[src/rtl/spike_counter_pkg.sv]
// Shared definitions for the spike counter: FSM state encoding and default widths.
package spike_counter_pkg;

    localparam int unsigned CNT_W_DEF = 16;
    localparam int unsigned ID_W_DEF  = 16;

    typedef enum logic {
        StIdle  = 1'b0,
        StCount = 1'b1
    } state_e;

endpackage

[src/rtl/spike_counter.sv]
// Windowed spike counter: counts (optionally id-filtered) spikes over back-to-back
// windows and hands each window's count to a valid/ready consumer.
module spike_counter
    import spike_counter_pkg::*;
#(
    parameter int unsigned CNT_W = CNT_W_DEF,
    parameter int unsigned ID_W  = ID_W_DEF
) (
    input  logic             neuron_clk,
    input  logic             reset_sim_n,
    input  logic             enable,
    input  logic             spike_in,
    input  logic [ID_W-1:0]  spkid_in,
    input  logic             filter_en,
    input  logic [ID_W-1:0]  filter_id,
    input  logic [31:0]      window_len,
    input  logic             cnt_ready,
    output logic [CNT_W-1:0] cnt_out,
    output logic             cnt_valid,
    output logic [ID_W-1:0]  last_spkid,
    output logic             overrun,
    output logic             counting
);

    localparam logic [CNT_W-1:0] CntMax = '1;

    state_e           r_state, w_state_next;
    logic [31:0]      r_timer, w_timer_next;
    logic [CNT_W-1:0] r_acc, w_acc_next;
    logic [CNT_W-1:0] r_cnt, w_cnt_next;
    logic             r_valid, w_valid_next;
    logic [ID_W-1:0]  r_last_id, w_last_id_next;
    logic             r_overrun, w_overrun_next;

    logic             w_hit;
    logic             w_win_end;
    logic [31:0]      w_win_last;
    logic [CNT_W-1:0] w_acc_inc;

    // window_len is compared live, so a mid-window change applies at the next compare.
    always_comb begin
        w_win_last = (window_len == 32'd0) ? 32'd0 : window_len - 32'd1;
        w_hit      = (r_state == StCount) && spike_in &&
                     (!filter_en || (spkid_in == filter_id));
        w_acc_inc  = (w_hit && (r_acc != CntMax)) ? r_acc + CNT_W'(1) : r_acc;
        w_win_end  = (r_state == StCount) && enable && (r_timer == w_win_last);
    end

    always_comb begin
        w_state_next = r_state;
        w_timer_next = r_timer;
        w_acc_next   = r_acc;
        case (r_state)
            StIdle: begin
                if (enable) begin
                    w_state_next = StCount;
                    w_timer_next = '0;
                    w_acc_next   = '0;
                end
            end
            StCount: begin
                if (!enable) begin
                    w_state_next = StIdle;
                    w_timer_next = '0;
                    w_acc_next   = '0;
                end else if (w_win_end) begin
                    w_timer_next = '0;
                    w_acc_next   = '0;
                end else begin
                    w_timer_next = r_timer + 32'd1;
                    w_acc_next   = w_acc_inc;
                end
            end
            default: w_state_next = StIdle;
        endcase
    end

    // A finished window loads only if the slot is free or being drained this cycle.
    always_comb begin
        w_cnt_next     = r_cnt;
        w_valid_next   = r_valid;
        w_overrun_next = r_overrun;
        w_last_id_next = r_last_id;
        if (w_hit) begin
            w_last_id_next = spkid_in;
        end
        if (w_win_end) begin
            if (!r_valid || cnt_ready) begin
                w_cnt_next   = w_acc_inc;
                w_valid_next = 1'b1;
            end else begin
                w_overrun_next = 1'b1;
            end
        end else if (r_valid && cnt_ready) begin
            w_valid_next = 1'b0;
        end
    end

    always_ff @(posedge neuron_clk) begin
        if (!reset_sim_n) begin
            r_state   <= StIdle;
            r_timer   <= '0;
            r_acc     <= '0;
            r_cnt     <= '0;
            r_valid   <= 1'b0;
            r_last_id <= '0;
            r_overrun <= 1'b0;
        end else begin
            r_state   <= w_state_next;
            r_timer   <= w_timer_next;
            r_acc     <= w_acc_next;
            r_cnt     <= w_cnt_next;
            r_valid   <= w_valid_next;
            r_last_id <= w_last_id_next;
            r_overrun <= w_overrun_next;
        end
    end

    assign cnt_out    = r_cnt;
    assign cnt_valid  = r_valid;
    assign last_spkid = r_last_id;
    assign overrun    = r_overrun;
    assign counting   = (r_state == StCount);

endmodule

[config.mk]
export PLATFORM = asap7
export DESIGN_NAME = spike_counter
export DESIGN_NICKNAME = d
export VERILOG_FILES = /design/src/rtl/spike_counter_pkg.sv /design/src/rtl/spike_counter.sv
export SDC_FILE = /design/constraint.sdc
export NUM_CORES = 1
export LEC_CHECK = 0
export BUFFER_PORTS_ARGS = -buffer_cell BUFx2_ASAP7_75t_R
export CAP_MARGIN = 5
export CORE_ASPECT_RATIO = 0.75
export CORE_MARGIN = 1
export CORE_UTILIZATION = 59
export CORNER = WC
export DETAILED_ROUTE_END_ITERATION = 10
export GPL_TIMING_DRIVEN = 1
export MAX_ROUTING_LAYER = M5
export PLACE_DENSITY = 0.86
export SLEW_MARGIN = 10
export SYNTH_ARGS = -nofsm -noshare
export SYNTH_HDL_FRONTEND = slang
export SYNTH_SLANG_ARGS = --single-unit
[constraint.sdc]
# times in ps, capacitances in fF
create_clock -name neuron_clk -period 1069 [get_ports neuron_clk]
set_clock_uncertainty 10 [all_clocks]
set_input_delay 213.8 -clock neuron_clk [delete_from_list [all_inputs] [get_ports neuron_clk]]
set_output_delay 213.8 -clock neuron_clk [all_outputs]
set_load 2 [all_outputs]
[asap7_excerpts/config.mk]
# Some lines of asap7/config.mk
# The design's config.mk overrides what is set with ?=.
export DONT_USE_CELLS          = *x1p*_ASAP7* *xp*_ASAP7*
export DONT_USE_CELLS          += SDF* ICG*
export IO_PLACER_H             ?= M4
export IO_PLACER_V             ?= M5
export PLACE_DENSITY ?= 0.60
export MIN_ROUTING_LAYER       ?= M2
export MIN_CLK_ROUTING_LAYER   ?= M4
export MAX_ROUTING_LAYER       ?= M7
[asap7_excerpts/tech.lef]
# Some lines of asap7/lef/asap7_tech_1x_201209.lef
LAYER M1
  TYPE ROUTING ;
  DIRECTION VERTICAL ;
  PITCH 0.036 ;
  WIDTH 0.018 ;
END M1
LAYER M2
  TYPE ROUTING ;
  DIRECTION HORIZONTAL ;
  WIDTH 0.018 ;
  PITCH 0.045 0.036 ;
END M2
LAYER M3
  TYPE ROUTING ;
  DIRECTION VERTICAL ;
  PITCH 0.036 ;
  WIDTH 0.018 ;
END M3
LAYER M4
  TYPE ROUTING ;
  DIRECTION HORIZONTAL ;
  PITCH 0.048 ;
  WIDTH 0.024 ;
END M4
LAYER M5
  TYPE ROUTING ;
  DIRECTION VERTICAL ;
  PITCH 0.048 ;
  WIDTH 0.024 ;
END M5
LAYER M6
  TYPE ROUTING ;
  DIRECTION HORIZONTAL ;
  PITCH 0.064 ;
  WIDTH 0.032 ;
END M6
LAYER M7
  TYPE ROUTING ;
  DIRECTION VERTICAL ;
  PITCH 0.064 ;
  WIDTH 0.032 ;
  TYPE ROUTING ;
  DIRECTION VERTICAL ;
END M7
# Some lines of asap7/lef/asap7sc7p5t_28_R_1x_220121a.lef
SITE asap7sc7p5t
  CLASS CORE ;
  SIZE 0.054 BY 0.270 ;
END asap7sc7p5t
[asap7_excerpts/setRC.tcl]
# Some lines of asap7/setRC.tcl
# Resistance in kohm and capacitance in fF, per um of wire. Final timing uses extracted values instead.
set_layer_rc -layer M2 -resistance 4.62311E-02 -capacitance 1.84542E-01
set_layer_rc -layer M3 -resistance 3.63251E-02 -capacitance 1.53955E-01
set_layer_rc -layer M4 -resistance 2.03083E-02 -capacitance 1.89434E-01
set_layer_rc -layer M5 -resistance 1.93005E-02 -capacitance 1.71593E-01
set_layer_rc -layer M6 -resistance 1.18619E-02 -capacitance 1.76146E-01
set_layer_rc -layer M7 -resistance 1.25311E-02 -capacitance 1.47030E-01
set_wire_rc -signal -resistance 3.23151E-02 -capacitance 1.73323E-01
set_wire_rc -clock -resistance 5.13971E-02 -capacitance 1.44549E-01
[asap7_excerpts/cells.lib]
/* Parts of the Liberty data used for synthesis and timing (excerpt, values as in the source). It
   holds, for a selection of cell families, the type with the most total area after synthesis of run
   1. Some cells of the worst setup path after synthesis of run 1 are included. Delay tables are
   given for some arcs of that path, cut to the rows and columns near its slews and loads. Further
   tables are examples, with their first few index points only. Units and nominal conditions, the
   same in each file, are given once. Other cells, attributes and tables are omitted. */
/* asap7/lib/NLDM/asap7sc7p5t_AO_RVT_SS_nldm_211120.lib.gz */
library (asap7sc7p5t_AO_RVT_SS_nldm_211120) {
  delay_model : table_lookup;
  capacitive_load_unit (1,ff);
  leakage_power_unit : "1pW";
  time_unit : "1ps";
  voltage_unit : "1V";
  nom_temperature : 100;
  nom_voltage : 0.63;
  operating_conditions (PVT_0P63V_100C) {
    process : 1;
    temperature : 100;
    voltage : 0.63;
  }
  lu_table_template (delay_template_7x7_x1) {
    variable_1 : input_net_transition;
    variable_2 : total_output_net_capacitance;
  }
  cell (AOI21x1_ASAP7_75t_R) {
    area : 0.11664;
    pin (Y) {
      direction : output;
      function : "(!A1 * !B) + (!A2 * !B)";
      timing () {
        related_pin : "A2";
        timing_sense : negative_unate;
        timing_type : combinational;
        cell_rise (delay_template_7x7_x1) {
          index_1 ("20, 40");
          index_2 ("0.36, 0.72");
          values ( \
            "16.424, 18.8221", \
            "19.9613, 22.8421" \
          );
        }
      }
    }
    pin (A1) {
      direction : input;
      capacitance : 1.02945;
      rise_capacitance : 1.02081;
      fall_capacitance : 1.02945;
    }
    pin (A2) {
      direction : input;
      capacitance : 0.885352;
      rise_capacitance : 0.885352;
      fall_capacitance : 0.883103;
    }
    pin (B) {
      direction : input;
      capacitance : 1.06635;
      rise_capacitance : 1.06635;
      fall_capacitance : 1.06424;
    }
  }
}
/* asap7/lib/NLDM/asap7sc7p5t_INVBUF_RVT_SS_nldm_220122.lib.gz */
library (asap7sc7p5t_INVBUF_RVT_SS_nldm_211120) {
  lu_table_template (delay_template_7x7_x1) {
    variable_1 : input_net_transition;
    variable_2 : total_output_net_capacitance;
  }
  cell (BUFx2_ASAP7_75t_R) {
    area : 0.0729;
    leakage_power () {
      value : 1885.9;
    }
    pin (Y) {
      direction : output;
      function : "A";
    }
    pin (A) {
      direction : input;
      capacitance : 0.5065;
      rise_capacitance : 0.5065;
      fall_capacitance : 0.506375;
    }
  }
  cell (BUFx6f_ASAP7_75t_R) {
    area : 0.1458;
    pin (Y) {
      direction : output;
      function : "A";
      timing () {
        related_pin : "A";
        timing_sense : positive_unate;
        timing_type : combinational;
        cell_fall (delay_template_7x7_x1) {
          index_1 ("5, 10, 20, 40, 80");
          index_2 ("2.88, 5.76");
          values ( \
            "23.4347, 26.8166", \
            "25.3251, 28.6431", \
            "28.8082, 32.1925", \
            "35.6888, 39.0962", \
            "45.8207, 49.4843" \
          );
        }
      }
    }
    pin (A) {
      direction : input;
      capacitance : 1.11924;
      rise_capacitance : 1.11924;
      fall_capacitance : 1.11802;
    }
  }
  cell (INVx1_ASAP7_75t_R) {
    area : 0.04374;
    leakage_power () {
      value : 707.158;
    }
    pin (Y) {
      direction : output;
      function : "!A";
    }
    pin (A) {
      direction : input;
      capacitance : 0.578766;
      rise_capacitance : 0.578766;
      fall_capacitance : 0.578112;
    }
  }
}
/* asap7/lib/NLDM/asap7sc7p5t_SEQ_RVT_SS_nldm_220123.lib */
library (asap7sc7p5t_SEQ_RVT_SS_nldm_220123) {
  power_lut_template (passive_power_template_7x1) {
    variable_1 : input_transition_time;
  }
  cell (DFFHQNx1_ASAP7_75t_R) {
    area : 0.2916;
    leakage_power () {
      value : 3148.24;
    }
    pin (QN) {
      direction : output;
      function : "IQN";
    }
    pin (CLK) {
      direction : input;
      capacitance : 0.446638;
      rise_capacitance : 0.446567;
      fall_capacitance : 0.446638;
      internal_power () {
        when : "(!D * !QN)";
        fall_power (passive_power_template_7x1) {
          index_1 ("5, 10");
          values ( \
            "0.451302, 0.449199" \
          );
        }
      }
    }
    pin (D) {
      direction : input;
      capacitance : 0.524726;
      rise_capacitance : 0.524726;
      fall_capacitance : 0.518657;
    }
    ff (IQN,IQNN) {
      clocked_on : "CLK";
      next_state : "!D";
    }
  }
}
/* asap7/lib/NLDM/asap7sc7p5t_SIMPLE_RVT_SS_nldm_211120.lib.gz */
library (asap7sc7p5t_SIMPLE_RVT_SS_nldm_211120) {
  lu_table_template (delay_template_7x7_x1) {
    variable_1 : input_net_transition;
    variable_2 : total_output_net_capacitance;
  }
  power_lut_template (power_template_7x7_x1) {
    variable_1 : input_transition_time;
    variable_2 : total_output_net_capacitance;
  }
  cell (AND5x1_ASAP7_75t_R) {
    area : 0.11664;
    pin (Y) {
      direction : output;
      function : "(A * B * C * D * E)";
      timing () {
        related_pin : "E";
        timing_sense : positive_unate;
        timing_type : combinational;
        cell_fall (delay_template_7x7_x1) {
          index_1 ("20, 40, 80");
          index_2 ("5.76, 11.52, 23.04");
          values ( \
            "64.2573, 92.5455, 148.555", \
            "71.6681, 99.9567, 155.967", \
            "84.4252, 112.845, 168.8" \
          );
        }
      }
    }
    pin (A) {
      direction : input;
      capacitance : 0.481024;
      rise_capacitance : 0.479277;
      fall_capacitance : 0.481024;
    }
    pin (B) {
      direction : input;
      capacitance : 0.433086;
      rise_capacitance : 0.433086;
      fall_capacitance : 0.423627;
    }
    pin (C) {
      direction : input;
      capacitance : 0.431762;
      rise_capacitance : 0.431762;
      fall_capacitance : 0.420615;
    }
    pin (D) {
      direction : input;
      capacitance : 0.431474;
      rise_capacitance : 0.431474;
      fall_capacitance : 0.420947;
    }
    pin (E) {
      direction : input;
      capacitance : 0.469494;
      rise_capacitance : 0.469494;
      fall_capacitance : 0.456673;
    }
  }
  cell (OR3x1_ASAP7_75t_R) {
    area : 0.08748;
    leakage_power () {
      value : 1201.74;
    }
    pin (Y) {
      direction : output;
      function : "(A) + (B) + (C)";
      internal_power () {
        related_pin : "C";
        rise_power (power_template_7x7_x1) {
          index_1 ("5, 10, 20");
          index_2 ("0.72, 1.44");
          values ( \
            "0.078748, 0.0815725", \
            "0.077174, 0.0799994", \
            "0.0733139, 0.0756921" \
          );
        }
      }
    }
    pin (A) {
      direction : input;
      capacitance : 0.549179;
      rise_capacitance : 0.549179;
      fall_capacitance : 0.548439;
    }
    pin (B) {
      direction : input;
      capacitance : 0.510903;
      rise_capacitance : 0.504309;
      fall_capacitance : 0.510903;
    }
    pin (C) {
      direction : input;
      capacitance : 0.511424;
      rise_capacitance : 0.50249;
      fall_capacitance : 0.511424;
    }
  }
  cell (OR4x1_ASAP7_75t_R) {
    area : 0.10206;
    pin (Y) {
      direction : output;
      function : "(A) + (B) + (C) + (D)";
      timing () {
        related_pin : "A";
        timing_sense : positive_unate;
        timing_type : combinational;
        cell_fall (delay_template_7x7_x1) {
          index_1 ("5, 10, 20, 40");
          index_2 ("0.72, 1.44");
          values ( \
            "50.1902, 56.5222", \
            "50.6596, 56.9817", \
            "52.3696, 58.6737", \
            "57.2389, 63.5329" \
          );
        }
      }
      timing () {
        related_pin : "B";
        timing_sense : positive_unate;
        timing_type : combinational;
        cell_fall (delay_template_7x7_x1) {
          index_1 ("10, 20, 40");
          index_2 ("0.72, 1.44");
          values ( \
            "54.46, 60.7786", \
            "56.2461, 62.5703", \
            "60.2463, 66.5584" \
          );
        }
      }
      timing () {
        related_pin : "C";
        timing_sense : positive_unate;
        timing_type : combinational;
        cell_fall (delay_template_7x7_x1) {
          index_1 ("40, 80");
          index_2 ("0.72, 1.44, 2.88");
          values ( \
            "62.1578, 68.4598, 78.5703", \
            "68.5641, 74.97, 85.1382" \
          );
        }
      }
    }
    pin (A) {
      direction : input;
      capacitance : 0.553988;
      rise_capacitance : 0.553988;
      fall_capacitance : 0.55117;
    }
    pin (B) {
      direction : input;
      capacitance : 0.50988;
      rise_capacitance : 0.503481;
      fall_capacitance : 0.50988;
    }
    pin (C) {
      direction : input;
      capacitance : 0.505853;
      rise_capacitance : 0.497947;
      fall_capacitance : 0.505853;
    }
    pin (D) {
      direction : input;
      capacitance : 0.524946;
      rise_capacitance : 0.515291;
      fall_capacitance : 0.524946;
    }
  }
  cell (OR5x1_ASAP7_75t_R) {
    area : 0.11664;
    pin (Y) {
      direction : output;
      function : "(A) + (B) + (C) + (D) + (E)";
      timing () {
        related_pin : "C";
        timing_sense : positive_unate;
        timing_type : combinational;
        cell_fall (delay_template_7x7_x1) {
          index_1 ("5, 10, 20");
          index_2 ("0.72, 1.44");
          values ( \
            "67.2311, 74.3255", \
            "68.2751, 75.3588", \
            "70.1291, 77.1945" \
          );
        }
      }
    }
    pin (A) {
      direction : input;
      capacitance : 0.483058;
      rise_capacitance : 0.483058;
      fall_capacitance : 0.480976;
    }
    pin (B) {
      direction : input;
      capacitance : 0.434739;
      rise_capacitance : 0.428503;
      fall_capacitance : 0.434739;
    }
    pin (C) {
      direction : input;
      capacitance : 0.433194;
      rise_capacitance : 0.425076;
      fall_capacitance : 0.433194;
    }
    pin (D) {
      direction : input;
      capacitance : 0.434474;
      rise_capacitance : 0.424912;
      fall_capacitance : 0.434474;
    }
    pin (E) {
      direction : input;
      capacitance : 0.47167;
      rise_capacitance : 0.461119;
      fall_capacitance : 0.47167;
    }
  }
}
Word level (Yosys, flattened, before mapping)
Cells that the tools add are included.
W data, S select, Z words.
{"block": "totals", "out_inout_bits": 35, "regBits": 83, "in_bits": 70, "wordCells": 46}
{"block": "classes", "n_eq_ne": 5, "n_mux": 14, "reduce_logical": 15, "n_bitwise": 2, "n_addsub": 3}
{"op": "$mux W32", "n": 4}
{"op": "$mux W16", "n": 4}
{"op": "$pmux W32 S2", "n": 1}
{"op": "$add A32 B1 Y32 const B", "n": 1}
{"op": "$eq A32 B32 Y1", "n": 1}
{"op": "$logic_not A32 Y1", "n": 1}
{"op": "$pmux W16 S2", "n": 1}
{"op": "$sub A32 B1 Y32 const B", "n": 1}
{"op": "$add A16 B1 Y16 const B", "n": 1}
{"op": "$eq A16 B16 Y1", "n": 1}
{"op": "$ne A16 B16 Y1 const B", "n": 1}
{"op": "$logic_and A1 B1 Y1", "n": 6}
{"op": "$reduce_and A2 Y1", "n": 3}
{"op": "$mux W1", "n": 4}
{"op": "$logic_not A1 Y1", "n": 2}
{"op": "$logic_or A1 B1 Y1", "n": 2}
{"op": "$ne A2 B1 Y1 const B", "n": 1}
{"op": "$ne A2 B2 Y1 const B", "n": 1}
{"op": "$not A1 Y1", "n": 2}
{"op": "$reduce_bool A2 Y1", "n": 1}

Longest topological paths before layout
Gate-level depths: netlist of run 1.
{"block": "depth", "word_depth": 8, "mapped_depth": 15, "mapped_depth_nobuf": 10}

Least setup slack after synthesis of run 1
OpenSTA, ideal clock, no wires.
{"block": "synth_path", "path_type": "input-to-reg", "start": "input port window_len[0]", "end": "register r_cnt[6], in the netlist cnt_out[6]", "setup_ps": 29.9, "path_slack_ps": 93.2, "path_stages": 14, "required_ps": 1029.1, "t_arrival_ps": 935.9, "path_cell_list": "BUFx3 -> OR4x1 -> BUFx6f -> OR3x1 -> OR4x1 -> OR4x1 -> AND5x1 -> OR4x1 -> OR5x1 -> OR5x1 -> BUFx6f -> BUFx6f -> OR4x1 -> AOI21x1"}
{"block": "synth_via", "elab_chain_cells": 5, "word_cells_on_any_way": 6, "classes_between": "1 x add/sub; 1 x eq/ne; 1 x mux; 3 x reduce/logical"}
{"item": "from (decl)", "line_no": "spike_counter.sv:16", "rtl": "input logic [31:0] window_len,"}
{"item": "$sub A32 B1 Y32 / $logic_not A32 Y1 (equally long branches)", "line_no": "spike_counter.sv:42", "rtl": "w_win_last = (window_len == 32'd0) ? 32'd0 : window_len - 32'd1;"}
{"item": "$mux W32 *", "line_no": "spike_counter.sv:42"}
{"item": "$eq A32 B32 Y1 *", "line_no": "spike_counter.sv:46", "rtl": "w_win_end = (r_state == StCount) && enable && (r_timer == w_win_last);"}
{"item": "$logic_and A1 B1 Y1 *", "line_no": "spike_counter.sv:46"}
{"item": "$reduce_and A2 Y1 (no line) *"}
{"item": "to (signal assigned)", "line_no": "spike_counter.sv:112", "rtl": "r_cnt <= w_cnt_next;"}
{"item": "to (decl)", "line_no": "spike_counter.sv:30", "rtl": "logic [CNT_W-1:0] r_cnt, w_cnt_next;"}
Mark *: on every way between the ends. The rest lies on a longest branch, timed or not.
A chain may end at the register's enable or synchronous reset.

Worst setup path in the final report of run 1
{"block": "layout_path", "start": "input port window_len[0]", "end": "register r_cnt[8], in the netlist cnt_out[8]"}
Same word-level chain as after synthesis.

Cells and area after synthesis of run 1, for the excerpt's cell types
{"cell_type": "DFFHQNx1", "n": 83, "total_area_um2": 24.203}
{"cell_type": "OR3x1", "n": 57, "total_area_um2": 4.986}
{"cell_type": "BUFx2", "n": 67, "total_area_um2": 4.884}
{"cell_type": "INVx1", "n": 109, "total_area_um2": 4.768}
{"cell_type": "OR4x1", "n": 39, "total_area_um2": 3.980}
{"cell_type": "AND5x1", "n": 31, "total_area_um2": 3.616}
{"cell_type": "AOI21x1", "n": 24, "total_area_um2": 2.799}
{"cell_type": "OR5x1", "n": 22, "total_area_um2": 2.566}
{"cell_type": "BUFx6f", "n": 4, "total_area_um2": 0.583}
{"cell_type": "types not in the excerpt (26)", "n": 435, "total_area_um2": 48.828}
{"cell_type": "all cells", "n": 871, "total_area_um2": 101.214}

Slew, load and delay along the worst setup path after synthesis of run 1
OpenSTA, ideal clock, no wires.
{"block": "synth_launch", "path_type": "input-to-reg", "port_arrival_ps": 213.8}
{"cell_type": "BUFx3", "pins": "A->Y", "edges": "fall->fall", "input_slew_ps": 0.0, "load_cap_fF": 4.57, "arc_delay_ps": 29.9, "out_arrival_ps": 243.7}
{"cell_type": "OR4x1", "pins": "D->Y", "edges": "fall->fall", "input_slew_ps": 22.7, "load_cap_fF": 1.12, "arc_delay_ps": 63.6, "out_arrival_ps": 307.3}
{"cell_type": "BUFx6f", "pins": "A->Y", "edges": "fall->fall", "input_slew_ps": 26.6, "load_cap_fF": 5.64, "arc_delay_ps": 34.3, "out_arrival_ps": 341.7}
{"cell_type": "OR3x1", "pins": "B->Y", "edges": "fall->fall", "input_slew_ps": 17.0, "load_cap_fF": 4.03, "arc_delay_ps": 65.7, "out_arrival_ps": 407.4}
{"cell_type": "OR4x1", "pins": "C->Y", "edges": "fall->fall", "input_slew_ps": 50.7, "load_cap_fF": 2.55, "arc_delay_ps": 78.0, "out_arrival_ps": 485.4}
{"cell_type": "OR4x1", "pins": "C->Y", "edges": "fall->fall", "input_slew_ps": 41.2, "load_cap_fF": 0.46, "arc_delay_ps": 60.0, "out_arrival_ps": 545.4}
{"cell_type": "AND5x1", "pins": "E->Y", "edges": "fall->fall", "input_slew_ps": 20.4, "load_cap_fF": 1.10, "arc_delay_ps": 41.5, "out_arrival_ps": 586.9}
{"cell_type": "OR4x1", "pins": "A->Y", "edges": "fall->fall", "input_slew_ps": 18.0, "load_cap_fF": 0.43, "arc_delay_ps": 49.5, "out_arrival_ps": 636.4}
{"cell_type": "OR5x1", "pins": "C->Y", "edges": "fall->fall", "input_slew_ps": 19.4, "load_cap_fF": 0.47, "arc_delay_ps": 67.6, "out_arrival_ps": 704.0}
{"cell_type": "OR5x1", "pins": "E->Y", "edges": "fall->fall", "input_slew_ps": 23.3, "load_cap_fF": 2.12, "arc_delay_ps": 86.6, "out_arrival_ps": 790.6}
{"cell_type": "BUFx6f", "pins": "A->Y", "edges": "fall->fall", "input_slew_ps": 41.2, "load_cap_fF": 5.70, "arc_delay_ps": 39.3, "out_arrival_ps": 830.0}
{"cell_type": "BUFx6f", "pins": "A->Y", "edges": "fall->fall", "input_slew_ps": 17.6, "load_cap_fF": 5.21, "arc_delay_ps": 30.7, "out_arrival_ps": 860.7}
{"cell_type": "OR4x1", "pins": "B->Y", "edges": "fall->fall", "input_slew_ps": 16.1, "load_cap_fF": 0.88, "arc_delay_ps": 57.0, "out_arrival_ps": 917.6}
{"cell_type": "AOI21x1", "pins": "A2->Y", "edges": "fall->rise", "input_slew_ps": 24.1, "load_cap_fF": 0.52, "arc_delay_ps": 18.3, "out_arrival_ps": 935.9}
{"block": "synth_capture", "t_arrival_ps": 935.9, "required_ps": 1029.1, "path_slack_ps": 93.2}

==> run metrics, run 1 <==
outcome finished clean; dpl hpwl between 1500 and 2000 microns; post-synth cell types 35; PostCTS Resize Cnt 0; DIE WIDTH 17.12 microns; CP required between 1000 and 1500 ps; WHS between 60 and 70 ps; top-area cell type share of the netlist area between 20% and 30%; TritonCTS buffer count 9; Worst Path Class, Setup in -> reg; Bufs and invs on worst path 2; Placed Area 107.2 sq um; Core ar. around 170 sq um; Slew @ Worst Pin ~210 ps; Final Max Slew Viols 0; Mapped Cells a little under 900; final setup fails 0; area of the multi-input gates 66.43 sq um; Hold Path Class reg -> reg; Die H 13.34 microns; FF/Latch Area between 20 and 25 sq um; overall routing resource usage between 10% and 20%; Top-Level Pins around 110; Worst-Skew Late Latency about 96 ps; CP delay by family, top simple AND/OR/NAND/NOR gates; RSZ-0062 raised after global routing false; Leak between 1000 and 1500 nW; antenna-violating nets left 0; CTS tree built; H-tree depth 3; CP Launch Type input pin; Routability Congestion roughly 0.70; Critical Path Max Stage Delay 110 ps; cell row count 41; port bufs approximately 100; Yosys reg bits slightly above 80; max cap viols 0; Via density approximately 8.2; CP most frequent cell OR4x1; Detailed Routing Iterations Pass 1 4; vias in the first global route 7400; clock root cell BUFx4; Final Hold Fails 0; Worst Setup End Kind flop; Synth Flop Type DFFHQNx1; worst path arrival time 990 ps; setup TNS 0 ps; VDD IR-drop max 0.8765 mV; synth warn 1; crit share post-route a little under 90%; Nets 1003; CP max stage cell OR5x1; area of the mapped netlist 101.2 sq um; Area Overhead vs Synth 7.909%; Seq/Total Area, Yosys 23.91%; Filler Cell Count slightly below 900; CP cell instances BUFx2, OR4x1, OR3x1, OR4x1, OR4x1, AND5x1, OR4x1, OR5x1, OR5x1, BUFx6f, OR4x1, AOI21x1; leading area contributor after synthesis DFFHQNx1; fmax approximately 1100 MHz; Async SR Flop Fraction 0%; Ant. Diodes 0; Mean Syn Cell Area roughly 0.12 sq um; drt drc 0; total clock sinks 83; GRT Residual Overflow 0; worst-path maximum fanout 26; drt wl/cell around 2.2 microns; Bufs on Longest Clock Path 2; first-pass GRT wire length approximately 3500 microns; post-route minimum period 929.9 ps; Power Density between 1000 and 1500 mW/mm^2; final instance area 109.2 sq um; final WL approximately 2200 microns; Post-Syn Nets 941; Post-CTS Setup Bufs 0; hold buffers post-CTS 0; synth top area cells DFFHQNx1 (24%), OR3x1 (4.9%), BUFx2 (4.8%); vias after detailed routing about 8300; Clock transition at path regs 37 ps; Iter 0 DRT Violations roughly 270; largest net degree at the start of global routing between 50 and 60; Max-slew headroom 34.35%; Initial Util 60.69%; share of cells above drive strength 1 35.82%; die footprint 228.5 sq um
## path summary, 6_finish.rpt
check / startpoint / end / slack (ps) / cells past startpoint
max: window_len[0] / cnt_out[8] / 139 / 12
min: overrun / overrun / 69 / 1
max reg2reg: r_timer[2] / r_timer[30] / 194 / 10
min reg2reg: overrun / overrun / 69 / 1
## flip-flops by register name, indices dropped and copies added (netlist names)
name        cells
cnt_out        16
cnt_valid       1
counting        1
last_spkid     16
overrun         1
r_acc          16
r_timer        32
## per-layer routing
metal	GRT usage, %	wire length (microns)	share of wire, %	vias to the layer above
M1	-	-	-	3253
M5	2.307	70	3.2	0
M7	-	0	0	-
M4	3.196	265	12	94
M6	-	0	0	0
M3	21.87	1009	46	615
M2	28.53	862	39	4387
## report_power, final
group	total (mW)	switching (mW)	internal [mW]
registers	0.0735	0.000609	0.0727
logic	0.0254	0.0127	0.0116
clock network	0.0522	0.0248	0.0273
## cells by family (layout without fill, tap and decap cells)
logic type | Yosys count | count (layout) | synth area share [%]
flops | 83 | 83 | 23.91
xor+xnor | 51 | 51 | 8.081
compound gates | 209 | 209 | 24.59
buf+inv | 184 | 251 | 10.46
simple gates | 344 | 344 | 32.96
## cell type report
| class | count | area share (%) |
|---|---|---|
| timing repair buffer | 126 | 8.584 |
| multi-input combinational | 604 | 60.82 |
| clock inverter | 2 | 0.1335 |
| inverter | 109 | 4.365 |
| sequential | 83 | 22.16 |
| clock buffer | 14 | 1.749 |
| tap | 82 | 2.189 |
## cell usage in the layout, fill, tap and decap left out, types with 31 or more instances in the layout
cell        n
NOR2x1     35
NAND2x1    35
AND2x2     37
OR3x1      57
OAI21x1    34
DFFHQNx1   83
OR4x1      39
OA21x2     40
BUFx2     123
INVx1     109
AND5x1     31
## cell usage after synthesis, drive strengths merged, types with 3 or more instances
cell      n
AO221     9
AO31      5
OAI22     3
AO22      5
NAND3     3
AOI22     6
OR2      28
OA211    28
AND3     25
OA21     40
OR3      57
OAI21    34
DFFHQN   83
NOR3      8
XNOR2    28
OR5      22
AOI21    24
AO21     29
AO32     17
NOR2     35
INV     109
OR4      39
AND5     31
XOR2     23
NAND2    35
BUF      75
AND2     37
AND4     24
## through the flow
step | utilization [%] | total power [mW] | std cells | setup slack (ps)
floorplan | - | 0.09496 | 871 | 93.20
global placement | 64.25 | 0.1014 | 1004 | 60.63
detailed placement | 64.25 | 0.1017 | 1004 | 54.49
CTS | 65.49 | 0.1507 | 1020 | 151.6
global route | 65.49 | 0.1545 | 1020 | 129.2
finish | 65.49 | 0.1511 | 1020 | 139.1
Power figures use the tool's default switching activity.
==> run 2, diff against run 1 <==
CAP_MARGIN = not set   (was 5)
CORE_ASPECT_RATIO = not set   (was 0.75)
==> run metrics, run 2 (same netlist as run 1, synthesis figures left out) <==
worst path arrival time about 1000 ps; Leak between 1000 and 1500 nW; clock root cell BUFx4; vias in the first global route 7526; Nets 1002; first-pass GRT wire length 3497 microns; CP Launch Type input pin; final setup fails 0; Bufs and invs on worst path 3; Post-CTS Setup Bufs 0; share of cells above drive strength 1 between 30% and 40%; Core ar. 169.4 sq um; Worst Path Class, Setup in -> reg; port bufs approximately 100; placed cells between 1000 and 1500; max reg flops 32; M3 wire length around 1100 microns; PostCTS Resize Cnt 0; Final Hold Fails 0; total clock sinks 83; CP max stage cell OR5x1; Via density 7.981; Hold Path Class reg -> reg; worst hold stages 1; Area Overhead vs Synth 8.456%; Clock transition at path regs roughly 36 ps; crit share post-route 86.39%; WHS between 70 and 80 ps; FF-to-FF setup slack ~200 ps; Bufs on Longest Clock Path 2; Biggest register r_timer; die footprint about 230 sq um; Initial Util about three fifths; max cap viols 0; reg-to-reg startpoint r_timer[2]; TritonCTS buffer count 9; CP delay by family, top simple AND/OR/NAND/NOR gates; largest net degree at the start of global routing just under 60; Power Density 1401 mW/mm^2; CP required between 1000 and 1500 ps; Die H ~15 microns; hold buffers post-CTS 0; wire length on M2 783 microns; outcome finished clean; fmax 1083 MHz; Final WS setup between 100 and 150 ps; antenna-violating nets left 0; H-tree depth 3; most frequent cells in the layout BUFx2 (122), INVx1 (109), DFFHQNx1 (83), OR3x1 (57), OA21x2 (40); setup TNS 0 ps; dpl ws ~58 ps; RSZ-0062 raised after global routing false; Ant. Diodes 0; CTS tree built; Critical Path Max Stage Delay between 100 and 150 ps; GRT Residual Overflow 0; commonest non-fill, non-tap cell in the layout BUFx2; vias after detailed routing roughly 8200; Worst Setup End Kind flop; Reg2Reg Depth 10; Layout Cells excl Fill about 1000; Routed M4 length 223 microns; overall routing resource usage 14.86%; drt drc 0; dpl hpwl approximately 1600 microns; Final Util between 60 and 70%; Worst R2R End r_timer[30]; Top-Level Pins approximately 110; CP cell instances BUFx2, OR3x1, OR4x1, NOR2x1, BUFx2, AO21x1, OAI21x1, OR3x1, OR5x1, OR5x1, BUFx6f, OA211x2, OA21x2; Detailed Routing Iterations Pass 1 4; Slew @ Worst Pin about 210 ps; worst-path maximum fanout 26; Routability Congestion ~0.67; cell row count 48; Max-slew headroom around 34%; Worst-Skew Late Latency approximately 94 ps; Final Max Slew Viols 0; Iter 0 DRT Violations ~210; drt wl/cell between 2 and 2.5 microns; DIE WIDTH 15.10 microns; post-route minimum period 923.5 ps; hold path start overrun; final WL 2144 microns; worst hold path endpoint overrun; VDD IR-drop max a little under 0.8 mV
-- run 2: area by class of cell --
class / count / area (sq um)
Timing Repair Buffer: 125 / 9.346
Inverter: 109 / 4.768
Clock buffer: 15 / 2.158
Multi-Input combinational cell: 604 / 66.43
Fill cell: 899 / 59.59
Clock inverter: 1 / 0.07290
Sequential cell: 83 / 24.20
Tap cell: 96 / 2.799
-- run 2: how the worst max path moves through the flow --
stage                   startpoint  cells after the start  slack (ps)           to
detailed placement  window_len[11]                     13          58  cnt_out[13]
global route        window_len[12]                     13         133  cnt_out[10]
global placement    window_len[12]                     13          69  cnt_out[13]
finish              window_len[11]                     13         145    r_acc[15]
floorplan            window_len[0]                     14          93   cnt_out[6]
CTS                 window_len[11]                     13         157  cnt_out[10]
-- run 2: metrics by stage --
stage          instance area (sq um)  total power, mW
6_report                       109.8           0.1538
5_1_grt                        109.8           0.1572
4_1_cts                        109.8           0.1541
3_5_place_dp                   107.5           0.1017
3_3_place_gp                   107.5           0.1015
2_1_floorplan                  101.2          0.09496
-- run 2: power by group --
| group | internal [mW] | leakage [nW] | total, mW | switching, mW |
|---|---|---|---|---|
| Clock | 0.0307 | 41.4 | 0.0549 | 0.0242 |
| Sequential | 0.0727 | 209 | 0.0735 | 0.000597 |
| Combinational | 0.0117 | 1120 | 0.0254 | 0.0126 |
-- run 2: worst register-to-register path: stages, from the launching register on --
cell and delay, ps:
DFFHQNx1 135, OR4x1 98, OR5x1 96, OR5x1 114, OR5x1 112, OR5x1 102, OR2x2 48, INVx1 17
AND5x1 61, OA21x2 34, AO21x1 23
-- run 2: layer usage --
metal	vias up	GRT usage, %	part of all wire [%]
M3	581	23.81	50
M2	4326	26.61	37
M4	86	2.668	10
M1	3251	-	-
M7	-	-	0
M6	0	-	0
M5	0	2.146	2.7
==> run 3, diff against run 2 <==
ABC_AREA = 1   (was not set)
CORE_UTILIZATION = 60   (was 59)
PLACE_DENSITY = 0.87   (was 0.86)
==> run metrics, run 3 <==
outcome finished clean; Worst Path Class, Setup in -> reg; Nets 1053; max reg flops 32; Worst Setup End Kind flop; Final Max Slew Viols 0; area of the multi-input gates about 73 sq um; worst hold stages 1; final setup fails 0; TritonCTS buffer count 9; Clock transition at path regs 38 ps; Reg2Reg Depth 13; Bufs on Longest Clock Path 2; crit share post-route about four fifths; worst hold path endpoint overrun; share of cells above drive strength 1 between 20% and 30%; Global Route M2 Usage between 20% and 30%; CP delay by family, top simple AND/OR/NAND/NOR gates; CP cell instances BUFx2, NOR2x2, NAND2x2, NOR2x2, NAND2x2, NOR2x2, NAND2x2, BUFx3, AOI21x1, NOR2x1, NOR2x1, NAND2x1, NOR2x1, NAND2x2, OA21x2, BUFx3, NAND2x1, AOI21x1; simple-gate portion of the synthesized area 36.81%; Area Overhead vs Synth 8.393%; synth top area cells DFFHQNx1 (23%), NAND2x1 (15%), XOR2x2 (11%); Leak ~1300 nW; placed cells 1070; top-area cell type share of the netlist area between 20 and 25%; Flop pwr share around half; Via density roughly 6.5; xor/xnor share of the synthesized area between 10% and 20%; drt drc 0; Psw about 0.04 mW; Yosys reg bits 83; Routability Congestion around 0.63; fmax around 1200 MHz; GRT Max-Usage Layer M3; clock root cell BUFx4; antenna-violating nets left 0; reg-to-reg startpoint r_timer[0]; final WL 1742 microns; cell row count between 40 and 50; GR Util M3 20.78%; GRT Residual Overflow 0; Top-Level Pins 105; Mapped Cells just over 900; Mean Syn Cell Area around 0.12 sq um; dpl hpwl between 1000 and 1500 microns; Post-CTS Setup Bufs 0; port bufs 104; Adder-Cell Fraction of Synth Area 0%; dpl ws 121.2 ps; Ant. Diodes 0; synth warn 1; total clock sinks 83; Critical Path Max Stage Delay between 70 and 80 ps; Final Hold Fails 0; Filler Cell Count 976; Worst R2R End r_timer[24]; CP Launch Type input pin; DIE WIDTH ~15 microns; Final Util about two thirds; CP required 1125 ps; Seq/Total Area, Yosys 22.76%; Comb power frac between 10% and 20%; Post-Syn Nets about 980; Net Sw Frac 27.83%; Core ar. about 180 sq um; drt wl/cell 1.604 microns; CP most frequent cell NAND2x2; first-pass GRT wire length around 3000 microns; die footprint approximately 230 sq um; commonest non-fill, non-tap cell in the layout NAND2x1; FF/Latch Area about 24 sq um; Async SR Flop Fraction 0%; vias in the first global route about 7000; hold buffers post-CTS 0; most frequent cell after synthesis NAND2x1; largest net degree at the start of global routing 47; clock network power share roughly a third; overall routing resource usage about an eighth; post-route minimum period 857.2 ps; area of the mapped netlist ~110 sq um; most frequent cells in the layout NAND2x1 (179), INVx1 (123), NOR2x1 (120), BUFx2 (109), AOI21x1 (85); Layout Cells excl Fill about 1100; Detailed Routing Iterations Pass 1 4; worst-path maximum fanout 15; Worst-Skew Late Latency roughly 96 ps; Critical Path Start window_len[0]; CP max stage cell BUFx3; largest family of logic cells by synthesized area simple AND/OR/NAND/NOR gates; RSZ-0062 raised after global routing false; Biggest register r_timer; Iter 0 DRT Violations 116; post-synth cell types 31; Tot Pwr around 0.15 mW; leading area contributor after synthesis DFFHQNx1; setup TNS 0 ps; max cap viols 0; GRT M4 Usage about 2.7%; Power Density approximately 1300 mW/mm^2; Final WS setup ~210 ps; FF-to-FF setup slack approximately 440 ps; VDD IR-drop max between 0.6 and 0.7 mV; Max-slew headroom a little under a quarter; Bufs and invs on worst path 3; hold path start overrun; vias after detailed routing around 7100; Synth Flop Type DFFHQNx1; Initial Util between 60% and 70%; worst path arrival time roughly 910 ps; Slew @ Worst Pin around 250 ps; complex-gate fraction of the synthesized area 18.60%; H-tree depth 3; Hold Path Class reg -> reg; Die H between 15 and 20 microns; Int Power ~0.11 mW; PostCTS Resize Cnt 0; most instantiated cells after synthesis NAND2x1 (179), INVx1 (124), NOR2x1 (120); CTS tree built
## run 3: stage by stage
| stage | hold WS (ps) | area, sq um |
|---|---|---|
| finish | 70.06 | 115.2 |
| global route | 75.45 | 115.2 |
| floorplan | 66.35 | 106.3 |
| CTS | 70.83 | 115.2 |
| detailed placement | 70.40 | 113.4 |
| global placement | 69.02 | 113.4 |
## run 3: logic make-up (layout without fill, tap and decap cells)
logic type,count (synthesis),in the layout
DFF,83,83
xor gates and xnor gates,85,85
AOI/OAI and AO/OA,165,165
buffers and inverters,170,253
and+or+nand+nor,402,402
## run 3: power by group through the flow
stage	sequential, mW	combinational, mW	clock [mW]
after floorplan	0.0761	0.0215	0
after global placement	0.0762	0.0278	0
after detailed placement	0.0762	0.0280	0
after CTS	0.0731	0.0280	0.0477
after global routing	0.0730	0.0292	0.0498
final	0.0731	0.0278	0.0469
## run 3: metal layers
metal,vias to the layer above,routed length [microns]
M3,285,896
M1,2965,-
M2,3720,650
M7,-,0
M5,0,83
M4,88,113
M6,0,0
## run 3: layout make-up
| type | count | share of cell area (%) |
|---|---|---|
| multi-input cells | 652 | 62.96 |
| flip-flops and latches | 83 | 21.00 |
| clock buffers | 12 | 1.253 |
| clock inverters | 4 | 0.3163 |
| repair buffers | 113 | 7.250 |
| inverters | 124 | 4.744 |
| well taps | 98 | 2.480 |
## run 3: worst max path at each step
stage | endpoint | slack (ps) | depth (start not counted)
CTS | r_acc[6] | 220 | 18
global route | r_acc[9] | 191 | 18
detailed placement | r_acc[0] | 121 | 18
finish | r_acc[6] | 212 | 18
global placement | r_acc[8] | 132 | 18
floorplan | r_timer[10] | 268 | 18
